### config.mk
export PLATFORM = asap7
export DESIGN_NAME = multicycle_control
export DESIGN_NICKNAME = d
export VERILOG_FILES = /design/src/rtl/multicycle_control.sv
export SDC_FILE = /design/constraint.sdc
export NUM_CORES = 1
export LEC_CHECK = 0
export BUFFER_PORTS_ARGS = -buffer_cell BUFx2_ASAP7_75t_R
export CORE_AREA = 1.5 1.5 8.3 7.1
export CORNER = TC
export CTS_BUF_LIST = BUFx8_ASAP7_75t_R
export DETAILED_ROUTE_END_ITERATION = 8
export DIE_AREA = 0 0 9.8 8.6
export PLACE_DENSITY = 0.46
export SYNTH_ARGS = -nofsm -noshare
export SYNTH_HDL_FRONTEND = slang
export SYNTH_SLANG_ARGS = --single-unit
### constraint.sdc
# times in ps, capacitances in fF
create_clock -name clk -period 640 [get_ports clk]
set_input_delay 96 -clock clk [delete_from_list [all_inputs] [get_ports clk]]
set_output_delay 96 -clock clk [all_outputs]
set_load 0.5 [all_outputs]
### src/rtl/multicycle_control.sv
// Multi-cycle MIPS32 control unit.
// A Moore FSM walks each instruction through fetch/decode/execute/memory/writeback
// and drives the shared-datapath control lines. Memory states stall on mem_ready.
module multicycle_control #(
  parameter int unsigned   OPW      = 6,
  parameter logic [OPW-1:0] OP_RTYPE = OPW'(0),
  parameter logic [OPW-1:0] OP_LW    = OPW'(35),
  parameter logic [OPW-1:0] OP_SW    = OPW'(43),
  parameter logic [OPW-1:0] OP_BEQ   = OPW'(4),
  parameter logic [OPW-1:0] OP_BNE   = OPW'(5),
  parameter logic [OPW-1:0] OP_ADDI  = OPW'(8),
  parameter logic [OPW-1:0] OP_J     = OPW'(2)
) (
  input  logic           clk,
  input  logic           rst,
  input  logic [OPW-1:0] opcode,
  input  logic           mem_ready,
  output logic           pc_write,
  output logic           pc_write_cond,
  output logic           branch_ne,
  output logic           iord,
  output logic           mem_read,
  output logic           mem_write,
  output logic           ir_write,
  output logic           mem_to_reg,
  output logic           reg_dst,
  output logic           reg_write,
  output logic           alu_src_a,
  output logic [1:0]     alu_src_b,
  output logic [1:0]     alu_op,
  output logic [1:0]     pc_source,
  output logic           illegal_op,
  output logic [3:0]     state
);

  typedef enum logic [3:0] {
    StFetch  = 4'd0,
    StDecode = 4'd1,
    StMemAdr = 4'd2,
    StMemRd  = 4'd3,
    StMemWb  = 4'd4,
    StMemWr  = 4'd5,
    StExec   = 4'd6,
    StAluWb  = 4'd7,
    StBranch = 4'd8,
    StJump   = 4'd9,
    StAddiEx = 4'd10,
    StAddiWb = 4'd11,
    StTrap   = 4'd12
  } state_e;

  state_e state_q, state_d;

  assign state = state_q;

  // Next-state logic; unused codes 13-15 fall back to FETCH.
  always_comb begin
    state_d = StFetch;
    unique case (state_q)
      StFetch:  state_d = mem_ready ? StDecode : StFetch;
      StDecode: begin
        if (opcode == OP_LW || opcode == OP_SW)        state_d = StMemAdr;
        else if (opcode == OP_RTYPE)                   state_d = StExec;
        else if (opcode == OP_BEQ || opcode == OP_BNE) state_d = StBranch;
        else if (opcode == OP_ADDI)                    state_d = StAddiEx;
        else if (opcode == OP_J)                       state_d = StJump;
        else                                           state_d = StTrap;
      end
      StMemAdr: state_d = (opcode == OP_LW) ? StMemRd : StMemWr;
      StMemRd:  state_d = mem_ready ? StMemWb : StMemRd;
      StMemWb:  state_d = StFetch;
      StMemWr:  state_d = mem_ready ? StFetch : StMemWr;
      StExec:   state_d = StAluWb;
      StAluWb:  state_d = StFetch;
      StBranch: state_d = StFetch;
      StJump:   state_d = StFetch;
      StAddiEx: state_d = StAddiWb;
      StAddiWb: state_d = StFetch;
      StTrap:   state_d = StFetch;
      default:  state_d = StFetch;
    endcase
  end

  // State register with asynchronous reset into FETCH.
  always_ff @(posedge clk or posedge rst) begin
    if (rst) begin
      state_q <= StFetch;
    end else begin
      state_q <= state_d;
    end
  end

  // Moore output decode; write strobes are suppressed while reset is held.
  always_comb begin
    pc_write      = 1'b0;
    pc_write_cond = 1'b0;
    branch_ne     = 1'b0;
    iord          = 1'b0;
    mem_read      = 1'b0;
    mem_write     = 1'b0;
    ir_write      = 1'b0;
    mem_to_reg    = 1'b0;
    reg_dst       = 1'b0;
    reg_write     = 1'b0;
    alu_src_a     = 1'b0;
    alu_src_b     = 2'b00;
    alu_op        = 2'b00;
    pc_source     = 2'b00;
    illegal_op    = 1'b0;
    unique case (state_q)
      StFetch: begin
        mem_read  = 1'b1;
        alu_src_b = 2'b01;
        ir_write  = mem_ready;
        pc_write  = mem_ready;
      end
      StDecode: alu_src_b = 2'b11;
      StMemAdr, StAddiEx: begin
        alu_src_a = 1'b1;
        alu_src_b = 2'b10;
      end
      StMemRd: begin
        mem_read = 1'b1;
        iord     = 1'b1;
      end
      StMemWb: begin
        reg_write  = 1'b1;
        mem_to_reg = 1'b1;
      end
      StMemWr: begin
        mem_write = 1'b1;
        iord      = 1'b1;
      end
      StExec: begin
        alu_src_a = 1'b1;
        alu_op    = 2'b10;
      end
      StAluWb: begin
        reg_write = 1'b1;
        reg_dst   = 1'b1;
      end
      StBranch: begin
        alu_src_a     = 1'b1;
        alu_op        = 2'b01;
        pc_write_cond = 1'b1;
        pc_source     = 2'b01;
        branch_ne     = (opcode == OP_BNE);
      end
      StAddiWb: reg_write = 1'b1;
      StJump: begin
        pc_write  = 1'b1;
        pc_source = 2'b10;
      end
      StTrap:  illegal_op = 1'b1;
      default: ;
    endcase
    if (rst) begin
      pc_write      = 1'b0;
      pc_write_cond = 1'b0;
      ir_write      = 1'b0;
      reg_write     = 1'b0;
      mem_write     = 1'b0;
      illegal_op    = 1'b0;
    end
  end

endmodule

== After elaboration in Yosys (flattened, before gate mapping) ==
Cells that the tools add are included.
Operators by class
  equal/unequal tests: 18
  muxes and demuxes: 31
  reduce and logical (&&, ||, !) cells: 9
Operators by type and width (count)
  4-bit case mux with 7 select lines: 1
  4-bit == test (second input constant): 5
  1-bit two-way mux: 18
  3-bit two-way mux: 6
  4-bit by 3-bit == test with 1-bit output (second input constant): 4
  6-bit by 3-bit == test with 1-bit output (second input constant): 2
  6-bit == test (second input constant): 2
  4-bit by 2-bit == test with 1-bit output (second input constant): 2
  4-bit two-way mux: 2
  2-bit case mux with 2 select lines: 2
  6-bit by 2-bit == test with 1-bit output (second input constant): 1
  6-bit by 4-bit == test with 1-bit output (second input constant): 1
  6-bit logical NOT: 1
  2-bit case mux with 3 select lines: 1
  2-bit OR reduction: 3
  4-bit by 1-bit == test with 1-bit output (second input constant): 1
  4-bit logical NOT: 1
  4-bit OR reduction: 1
  3-bit OR reduction: 1
  1-bit logical OR: 2
  1-bit case mux with 2 select lines: 1
Word-level totals
  output and inout bits: 22
  word-level logic and storage cells: 59
  bits in registers: 4

== Depth between registers and ports, before layout ==
Gate-level depths: netlist of run 1.
  depth in word-level cells: 7
  gate-level depth with buffers: 4
  gate-level depth less buffers: 4

== Least setup slack after synthesis of run 1 ==
Ideal clock, no wire load.
  path kind: reg2out
  start: register state_q[2], in the netlist state[2]
  end: output port pc_write
  buffers on the path: 1
  data arrival time: 182.8 ps
  stages on the path, launching flop included: 5
  path slack: 361.2 ps
  cells stage by stage: DFFASRHQNx1 -> BUFx2 -> AND2x2 -> AND4x1 -> OA21x2
On the way
  word-level cells in the longest chain between the ends: 3
Ends and longest elaborated chain
  start: declaration: RTL line 52  | state_e state_q, state_d;
  start signal: assignment: RTL line 87  | state_q <= StFetch;
  start signal: assignment: RTL line 89  | state_q <= state_d;
  4-bit == test / 4-bit logical NOT (equally long branches): RTL line 110  | unique case (state_q)
  1-bit case mux with 2 select lines (*): RTL line 110
  1-bit two-way mux (*): RTL line 157  | if (rst) begin
  end: declaration: RTL line 18  | output logic pc_write,
Every way passes the cells marked *; elsewhere a longest branch is shown, timed or not.

== Final worst setup path of run 1 ==
  start: register state_q[1], in the netlist state[1]
  end: output port alu_src_b[1]
On the way
  word-level cells in the longest chain between the ends: 3
Ends and longest elaborated chain
  4-bit by 2-bit == test with 1-bit output / 4-bit == test (equally long branches): RTL line 110
  2-bit OR reduction
  2-bit case mux with 3 select lines (*): RTL line 110
  end: declaration: RTL line 29  | output logic [1:0] alu_src_b,
Marked as above.

==> impl_results.md, run 1 <==
- Num ports: 31
- Mapped Cells: between 80 and 90
- Die height: about 8.6 um
- Hold violation count in the final report: 0
- # hold bufs at CTS: 0
- Remaining antenna violation count after routing: 0
- Wirelength per Cell: roughly 1.7 um
- Crit-path cells: INVx1, AND2x2, AO21x1, AND2x2, BUFx2
- M2 wire length: 90 um
- Initial DRC Count: 28
- Setup violations, final: 0
- CTS tree: done
- CTS Buf Count: 3
- Largest family of logic cells by synthesized area: simple AND/OR/NAND/NOR gates
- Crit. End Element: output pin
- Core area: 36.5 um^2
- Max stage delay cell, worst path: DFFASRHQNx1
- Post-DP HPWL: between 200 and 250 um
- Via density: 5.98
- Max FFs per register: 4
- GP Congestion: approximately 0.48
- Final instance area: between 10 and 15 um^2
- Clock Path Buffers: 2
- Compound-Gate Fraction of Synth Area: about 23%
- Root buffer cell: BUFx8
- Synth area leaders: DFFASRHQNx1, AND3x1, AND2x2
- Vias in the first global route: roughly 820
- Sequential Area: about 1.5 um^2
- M3 WL: ~120 um
- Die area: between 80 and 90 um^2
- First-pass GRT wire length: ~400 um
- Fmax: ~2600 MHz
- WL M4: roughly 34 um
- Placed cell area: about 12 um^2
- Number of placement rows: 20
- Multi-input gate area: between 6 and 7 um^2
- Most used DFF post-synth: DFFASRHQNx1
- RSZ-0062 raised after global routing: no
- Count leader, synth: AND3x1
- Synthesized-area fraction occupied by adder cells: 0%
- WHS: about 70 ps
- Diode count: 0
- Setup Buffers After CTS: 0
- Tot GR Track Use: under 10%
- Total gr overflow: 0
- Number of port buffers: 30
- Drc violations: 0
- CP top delay family: flip-flops
- Slew HR: 64.5%
- Final setup TNS: 0 ps
- CP required: roughly 540 ps
- Post-cts resize count: 0
- Count of final max-slew check failures: 0
- Count of cell types in the netlist: 25
- Htree depth: 1
- Final min period: slightly below 400 ps
- Post-synthesis simple-gate area fraction: a little under half
- Sequential fraction of the synthesis area: 17.3%
- CP max stage delay: 97 ps
- Register-to-Register Path Depth: 4
- Min-delay worst type: in2async
- Max VDD drop: between 1.5 and 2 mV
- Synthesized cell area: between 8 and 9 um^2
- Most instantiated cells after synthesis: AND3x1, AND2x2, INVx1, AO21x1, BUFx2
- Reg2reg start: state[1]
- Syn_area_per_cell: 0.108 um^2
- XOR/XNOR Fraction of Synth Area: 1.83%
- WL final: 260 um
- Synth warn: 1
- Nets: about 120
- Worst-skew pair later-pin latency: between 40 and 50 ps
- Critical path data arrival time: 293 ps
- Max Cap Viol: 0
- Vias: about 900
- CP bufs+invs: 2
- Reg2reg end: state[2]
- Cell Pwr Density: around 7300 nW/um^2
- Clk_skew: around 0.64 ps
- Layout cell share with drive strength beyond 1: around half
- R2r setup slk: ~380 ps
- Post-synth ARST share: 100%
- TritonCTS sink count: 4
- Cell mode on critical path: AND2x2
- Outcome: finished, final reports clean
- Critical setup path kind: reg2out
- # fillers: 201
- Tcrit/Tclk final: between 60% and 70%
- Tightest Pin Transition: about 110 ps
- Leak pwr: between 10 and 15 nW
- Max FO, Critical Path: 13
- Largest net degree at the start of global routing: 16
- Yosys reg bits: 4
- Clock transition at path regs: between 9 and 10 ps
- Initial Util: between 20% and 30%
- Synth-to-layout area growth: 41.7%
- Die Wd: a little under 10 um
- Post-synth top area cell: DFFASRHQNx1
- Worst setup SP type: register
- Post-synth top area share: between 10% and 20%
- Drt first pass iters: 2
## per-stage QoR
step	total power, mW	instances	setup slack (ps)	utilization, %
after detailed placement	0.0716	149	294	32.6
after global placement	0.0721	149	295	32.6
after global routing	0.0948	152	241	34.0
after floorplan	0.0551	84	361	-
final	0.0905	152	251	34.0
after CTS	0.0915	152	251	34.0
## layout by cell type, fill, tap and decap left out
cell / n
BUFx2: 30
AND3x1: 13
AND2x2: 11
INVx1: 8
AO21x1: 5
NAND2x1: 4
DFFASRHQNx1: 4
TIEHIx1: 4
INVx2: 3
OA211x2: 3
AND4x1: 3
AND5x1: 3
BUFx8: 3
OR5x1: 2
OR2x2: 2
NOR3x1: 2
NOR2x1: 2
AO32x1: 2
OR4x1: 1
OAI22x1: 1
XOR2x2: 1
AO221x1: 1
AO221x2: 1
OA31x2: 1
AO211x2: 1
OA21x2: 1
## worst max-delay path by stage
| stage | slack, ps | cells after the start | end | startpoint |
|---|---|---|---|---|
| 6_report | 251 | 5 | alu_src_b[1] | state[1] |
| 5_1_grt | 241 | 5 | alu_src_b[1] | state[1] |
| 4_1_cts | 251 | 5 | alu_src_b[1] | state[1] |
| 3_5_place_dp | 294 | 5 | alu_src_b[1] | state[1] |
| 3_3_place_gp | 295 | 5 | alu_src_b[1] | state[1] |
| 2_1_floorplan | 361 | 4 | pc_write | state[2] |
## cells by family (layout without fill, tap and decap cells)
| family | Yosys count | in the layout |
|---|---|---|
| buf+inv | 16 | 44 |
| xor+xnor | 1 | 1 |
| other cells | 1 | 4 |
| compound gates | 16 | 16 |
| simple gates | 43 | 43 |
| flops | 4 | 4 |
## report_power, final
group	switching, mW	internal (mW)
registers	0.00974	0.00951
clock network	0.00386	0.0158
logic	0.0219	0.0297
## worst register-to-register path, stage delays in order (launching register included)
cell and delay, ps:
DFFASRHQNx1 96, INVx1 57, AND2x2 38, OA211x2 30, AO211x2 22
## area by class of cell
| type | instances | area share, % |
|---|---|---|
| Clock buffer | 3 | 4.24 |
| Inverter | 11 | 4.24 |
| Multi-Input combinational cell | 60 | 50.8 |
| Sequential cell | 4 | 12.2 |
| Tap cell | 40 | 9.41 |
| Tie cell | 4 | 1.41 |
| Timing Repair Buffer | 30 | 17.6 |
## layer usage
layer	vias to the layer above	global-route usage [%]	share of wire [%]
M1	352	-	-
M4	23	2.85	13
M5	0	1.38	5.8
M2	454	7.37	35
M3	80	6.84	46
M7	-	0	0
M6	0	0	0
Note: power is estimated with default switching activity, not from simulation.
==> run 2: changes to the inputs <==
Settings changed: PLACE_DENSITY 0.46 to 0.47.
Clock period 640 ps to 335 ps, I/O delays scaled along.
==> impl_results.md, run 2 (same netlist as run 1, synthesis figures left out) <==
- Tightest Pin Transition: 78.7 ps (was 114 ps)
- # hold bufs at CTS: 0 (unchanged)
- Slew HR: 75.4% (was 64.5%)
- Crit. End Element: output pin (unchanged)
- CTS tree: done (unchanged)
- Initial Util: 24.0% (unchanged)
- Reg2reg start: state[0] (was state[1])
- Htree depth: 1 (unchanged)
- Root buffer cell: BUFx8 (unchanged)
- Max VDD drop: 2.78 mV (was 1.52 mV)
- # fillers: 195 (was 201)
- Outcome: finished, final reports clean (unchanged)
- Largest net degree at the start of global routing: 13 (was 16)
- Final instance area: 12.7 um^2 (was 12.4 um^2)
- Fmax: 3230 MHz
- First-pass GRT wire length: 453 um (was 403 um)
- Number of port buffers: 30 (unchanged)
- Max FFs per register: 4 (unchanged)
- Tot GR Track Use: 4.12% (was 3.74%)
- Num ports: 31 (unchanged)
- Clock Path Buffers: 2 (unchanged)
- Max FO, Critical Path: 8 (was 13)
- Critical setup path kind: reg2out (unchanged)
- TritonCTS sink count: 4 (unchanged)
- Drt first pass iters: 2 (unchanged)
- Worst setup SP type: register (unchanged)
- Wirelength per Cell: 1.79 um (was 1.71 um)
- Nets: 127 (was 123)
- Commonest non-fill, non-tap cell in the layout: BUFx2 (unchanged)
- GP Congestion: 0.501 (was 0.477)
- Vias: 945 (was 909)
- Drc violations: 0 (unchanged)
- Setup violations, final: 0 (unchanged)
- Count of final max-slew check failures: 0 (unchanged)
- Layout cell share with drive strength beyond 1: 52.6% (was 50.9%)
- Die area: 84.3 um^2 (unchanged)
- CTS Buf Count: 3 (unchanged)
- Setup Buffers After CTS: 0 (unchanged)
- Commonest cells after routing, fill and taps aside: BUFx2, AND3x1, AND2x2, INVx1, AO21x1 (unchanged)
- Leak pwr: 11.2 nW (was 10.6 nW)
- Clock transition at path regs: 9 ps (about the same)
- Worst-skew pair later-pin latency: 41 ps (about the same)
- Final min period: between 300 and 400 ps
- Via density: 6.06 (was 5.98)
- Synth-to-layout area growth: 45.7% (was 41.7%)
- CP Launch Point: state[2] (was state[1])
- Initial DRC Count: 46 (was 28)
- Final setup TNS: 0 ps (unchanged)
- Total gr overflow: 0 (unchanged)
- Min-delay worst type: in2async (unchanged)
- Number of placement rows: 20 (unchanged)
- Die Wd: 9.80 um (unchanged)
- Remaining antenna violation count after routing: 0 (unchanged)
- Tcrit/Tclk final: between 90 and 100%
- Post-cts resize count: 0 (unchanged)
- Register-to-Register Path Depth: 5 (was 4)
- CP required: 285 ps (was 544 ps)
- Placed cell area: 12.2 um^2 (was 11.9 um^2)
- WL final: 279 um (was 260 um)
- Vias in the first global route: 847 (was 818)
- Critical path data arrival time: 260 ps (was 293 ps)
- RSZ-0062 raised after global routing: no (unchanged)
- Diode count: 0 (unchanged)
- Hold violation count in the final report: 0 (unchanged)
- Core area: 36.5 um^2 (unchanged)
- Die height: 8.60 um (unchanged)
- Max Cap Viol: 0 (unchanged)
- Post-DP HPWL: 219 um (was 210 um)
- Clk_skew: 0.517 ps (was 0.644 ps)
- Cell Pwr Density: 14200 nW/um^2 (was 7300 nW/um^2)
## run 2: cell count changes in the layout (fill, tap and decap cells not counted)
| cell | before | now |
|---|---|---|
| BUFx3 | 0 | 4 |
## run 2: layer usage
layer	track usage [%]	up-vias	wire [um]
M1	-	360	-
M2	9.32	493	111
M3	6.69	76	116
M4	3.14	16	39
M5	1.23	0	11
M6	0	0	0
M7	0	-	0
## run 2: layout make-up
cell class                 instances  area [um^2]  share of cell area [%]
sequential                         4         1.52                    11.9
timing repair buffer              34         2.54                    19.9
inverter                          11        0.525                    4.12
multi-input combinational         60         6.30                    49.4
clock buffer                       3        0.525                    4.12
tap                               40         1.17                    9.15
tie                                4        0.175                    1.37
## run 2: worst paths after layout
kind / end / slack, ps
hold / removal: state[1] / 25
setup / recovery: reg_write / 25
min in group clk: state[3] / 63
max in group asynchronous: state[0] / 292
setup reg to reg: state[0] / 100
hold reg to reg: state[3] / 88
## run 2: metrics by stage
step	setup WS, ps	util (%)	std cells	power [mW]	hold WS (ps)
global route	18.4	35.0	156	0.190	26.4
finish	25.2	35.0	156	0.181	25.2
detailed placement	73.4	33.5	153	0.144	68.6
CTS	26.4	35.0	156	0.183	25.7
global placement	72.0	33.5	153	0.144	68.4
floorplan	102	-	84	0.105	45.0
## run 2: where the power goes
group	leakage, nW	internal (mW)	total (mW)	switching (mW)
Sequential	0.618	0.0181	0.0261	0.00801
Combinational	9.84	0.0619	0.117	0.0550
Clock	0.716	0.0301	0.0375	0.00740
Total	11.2	0.110	0.181	0.0704
## run 2: worst max-delay path, cell delays in order, from the launching register on
cell and delay (ps):
DFFASRHQNx1 86, INVx2 29, AND2x2 33, AO32x1 29, AND2x2 20, BUFx2 19
==> run 3: changes to the inputs <==
Settings changed: BUFFER_PORTS_ARGS -buffer_cell BUFx2_ASAP7_75t_R to -buffer_cell BUFx4_ASAP7_75t_R.
==> impl_results.md, run 3 (same netlist as run 1, synthesis figures left out) <==
- Wirelength per Cell: 1.76 um (was 1.79 um)
- CP bufs+invs: 2 (unchanged)
- Commonest cells after routing, fill and taps aside: BUFx4, AND3x1, AND2x2, INVx1, AO21x1 (was BUFx2, AND3x1, AND2x2, INVx1, AO21x1)
- GP Congestion: 0.504 (was 0.501)
- Sw Ratio: 36.0% (was 39.0%)
- Outcome: finished, final reports clean (unchanged)
- Num ports: 31 (unchanged)
- Vias in the first global route: 864 (was 847)
- Leak pwr: 13.4 nW (was 11.2 nW)
- Drc violations: 0 (unchanged)
- Register-to-Register Path Depth: 5 (unchanged)
- Worst setup SP type: register (unchanged)
- CP max stage delay: 78 ps (was 86 ps)
- Vias: 916 (was 945)
- Placed cell area: 13.1 um^2 (was 12.2 um^2)
- Remaining antenna violation count after routing: 0 (unchanged)
- Fmax: 3270 MHz (was 3230 MHz)
- Max VDD drop: 3.13 mV (was 2.78 mV)
- Largest net degree at the start of global routing: 15 (was 13)
- Crit-path cells: INVx2, AND2x2, AND3x1, AND3x1, BUFx4 (was INVx2, AND2x2, AO32x1, AND2x2, BUFx2)
- Max stage delay cell, worst path: DFFASRHQNx1 (unchanged)
- Nets: 127 (unchanged)
- Part of the power in the clock network: 18.9% (was 20.8%)
- Number of port buffers: 30 (unchanged)
- Die Wd: 9.80 um (unchanged)
- Sequential power share: 12.4% (was 14.5%)
- Core area: 36.5 um^2 (unchanged)
- Commonest non-fill, non-tap cell in the layout: BUFx4 (was BUFx2)
- Total gr overflow: 0 (unchanged)
- Hold violation count in the final report: 0 (unchanged)
- Clock transition at path regs: 9 ps (about the same)
- CTS Buf Count: 3 (unchanged)
- Critical setup path kind: reg2out (unchanged)
- # fillers: 195 (unchanged)
- Setup violations, final: 0 (unchanged)
- CTS tree: done (unchanged)
- Min-delay worst type: in2async (unchanged)
- Die height: 8.60 um (unchanged)
- Initial DRC Count: 26 (was 46)
- Number of placement rows: 20 (unchanged)
- Die area: 84.3 um^2 (unchanged)
- Final setup TNS: 0 ps (unchanged)
- Synth-to-layout area growth: 55.7% (was 45.7%)
- Clock Path Buffers: 2 (unchanged)
- Max FO, Critical Path: 7 (was 8)
- Tot GR Track Use: 3.84% (was 4.12%)
- Setup Buffers After CTS: 0 (unchanged)
- Switch Pwr: 0.0700 mW (was 0.0704 mW)
- Count of final max-slew check failures: 0 (unchanged)
- Internal: 0.125 mW (was 0.110 mW)
- Final min period: 306 ps (was 310 ps)
- Crit. End Element: output pin (unchanged)
- Critical path data arrival time: 255 ps (was 260 ps)
- Worst path depth: 5 (unchanged)
- RSZ-0062 raised after global routing: no (unchanged)
- Post-cts resize count: 0 (unchanged)
- Drt first pass iters: 2 (unchanged)
- TritonCTS sink count: 4 (unchanged)
- Via density: 5.87 (was 6.06)
- Worst-skew pair later-pin latency: 40 ps (was 41 ps)
- Htree depth: 1 (unchanged)
- WHS: 33.0 ps (was 25.2 ps)
- Root buffer cell: BUFx8 (unchanged)
- Tightest Pin Transition: 75.2 ps (was 78.7 ps)
- Clk_skew: 0.497 ps (was 0.517 ps)
- Cell mode on critical path: AND3x1 (was AND2x2)
- Max FFs per register: 4 (unchanged)
- # hold bufs at CTS: 0 (unchanged)
- Post-DP HPWL: 218 um (was 219 um)
- Comb pwr share: 68.7% (was 64.8%)
- First-pass GRT wire length: 424 um (was 453 um)
- Max Cap Viol: 0 (unchanged)
- Slew HR: 76.5% (was 75.4%)
- Final instance area: 13.6 um^2 (was 12.7 um^2)
- WL final: 274 um (was 279 um)
- Initial Util: 24.0% (unchanged)
- Diode count: 0 (unchanged)
- Layout cell share with drive strength beyond 1: 52.6% (unchanged)
- Cell Pwr Density: 14300 nW/um^2 (was 14200 nW/um^2)
- CP required: 285 ps (about the same)
- CP top delay family: simple AND/OR/NAND/NOR gates (was flip-flops)
- Tcrit/Tclk final: 91.3% (was 92.5%)
## run 3: metrics by stage
stage          cells  worst slack [ps]  util [%]  total power, mW
2_1_floorplan     84               102         -            0.105
3_3_place_gp     153              72.3      35.9            0.161
3_5_place_dp     153              72.1      35.9            0.159
4_1_cts          156              28.8      37.4            0.196
5_1_grt          156              21.8      37.4            0.203
6_report         156              29.3      37.4            0.195
## run 3: area by class of cell
cell class / count / area, um^2 / share of cell area [%]
Timing Repair Buffer: 34 / 3.41 / 25.1
Clock buffer: 3 / 0.525 / 3.85
Inverter: 11 / 0.525 / 3.85
Tie cell: 4 / 0.175 / 1.28
Sequential cell: 4 / 1.52 / 11.1
Multi-Input combinational cell: 60 / 6.30 / 46.3
Tap cell: 40 / 1.17 / 8.57
## run 3: worst paths after layout
kind,startpoint,to,slack [ps]
setup / recovery,state[3],branch_ne,29
hold / removal,rst,state[1],33
setup reg to reg,state[3],state[1],113
hold reg to reg,state[2],state[3],86
max in group asynchronous,rst,state[3],286
min in group clk,opcode[3],state[1],66
## run 3: power groups by stage
| stage | Combinational (mW) | Sequential, mW | Clock, mW |
|---|---|---|---|
| 5_1_grt | 0.141 | 0.0247 | 0.0379 |
| 3_5_place_dp | 0.134 | 0.0243 | 0 |
| 2_1_floorplan | 0.0806 | 0.0246 | 0 |
| 6_report | 0.134 | 0.0241 | 0.0368 |
| 3_3_place_gp | 0.136 | 0.0243 | 0 |
| 4_1_cts | 0.135 | 0.0242 | 0.0370 |
## run 3: layer usage
layer | routed length (um) | share of wire (%) | global-route usage, % | vias up
M7 | 0 | 0 | 0 | -
M5 | 10 | 3.6 | 0.885 | 0
M2 | 111 | 41 | 8.24 | 484
M3 | 122 | 45 | 6.95 | 54
M4 | 29 | 11 | 2.76 | 18
M6 | 0 | 0 | 0 | 0
M1 | - | - | - | 360
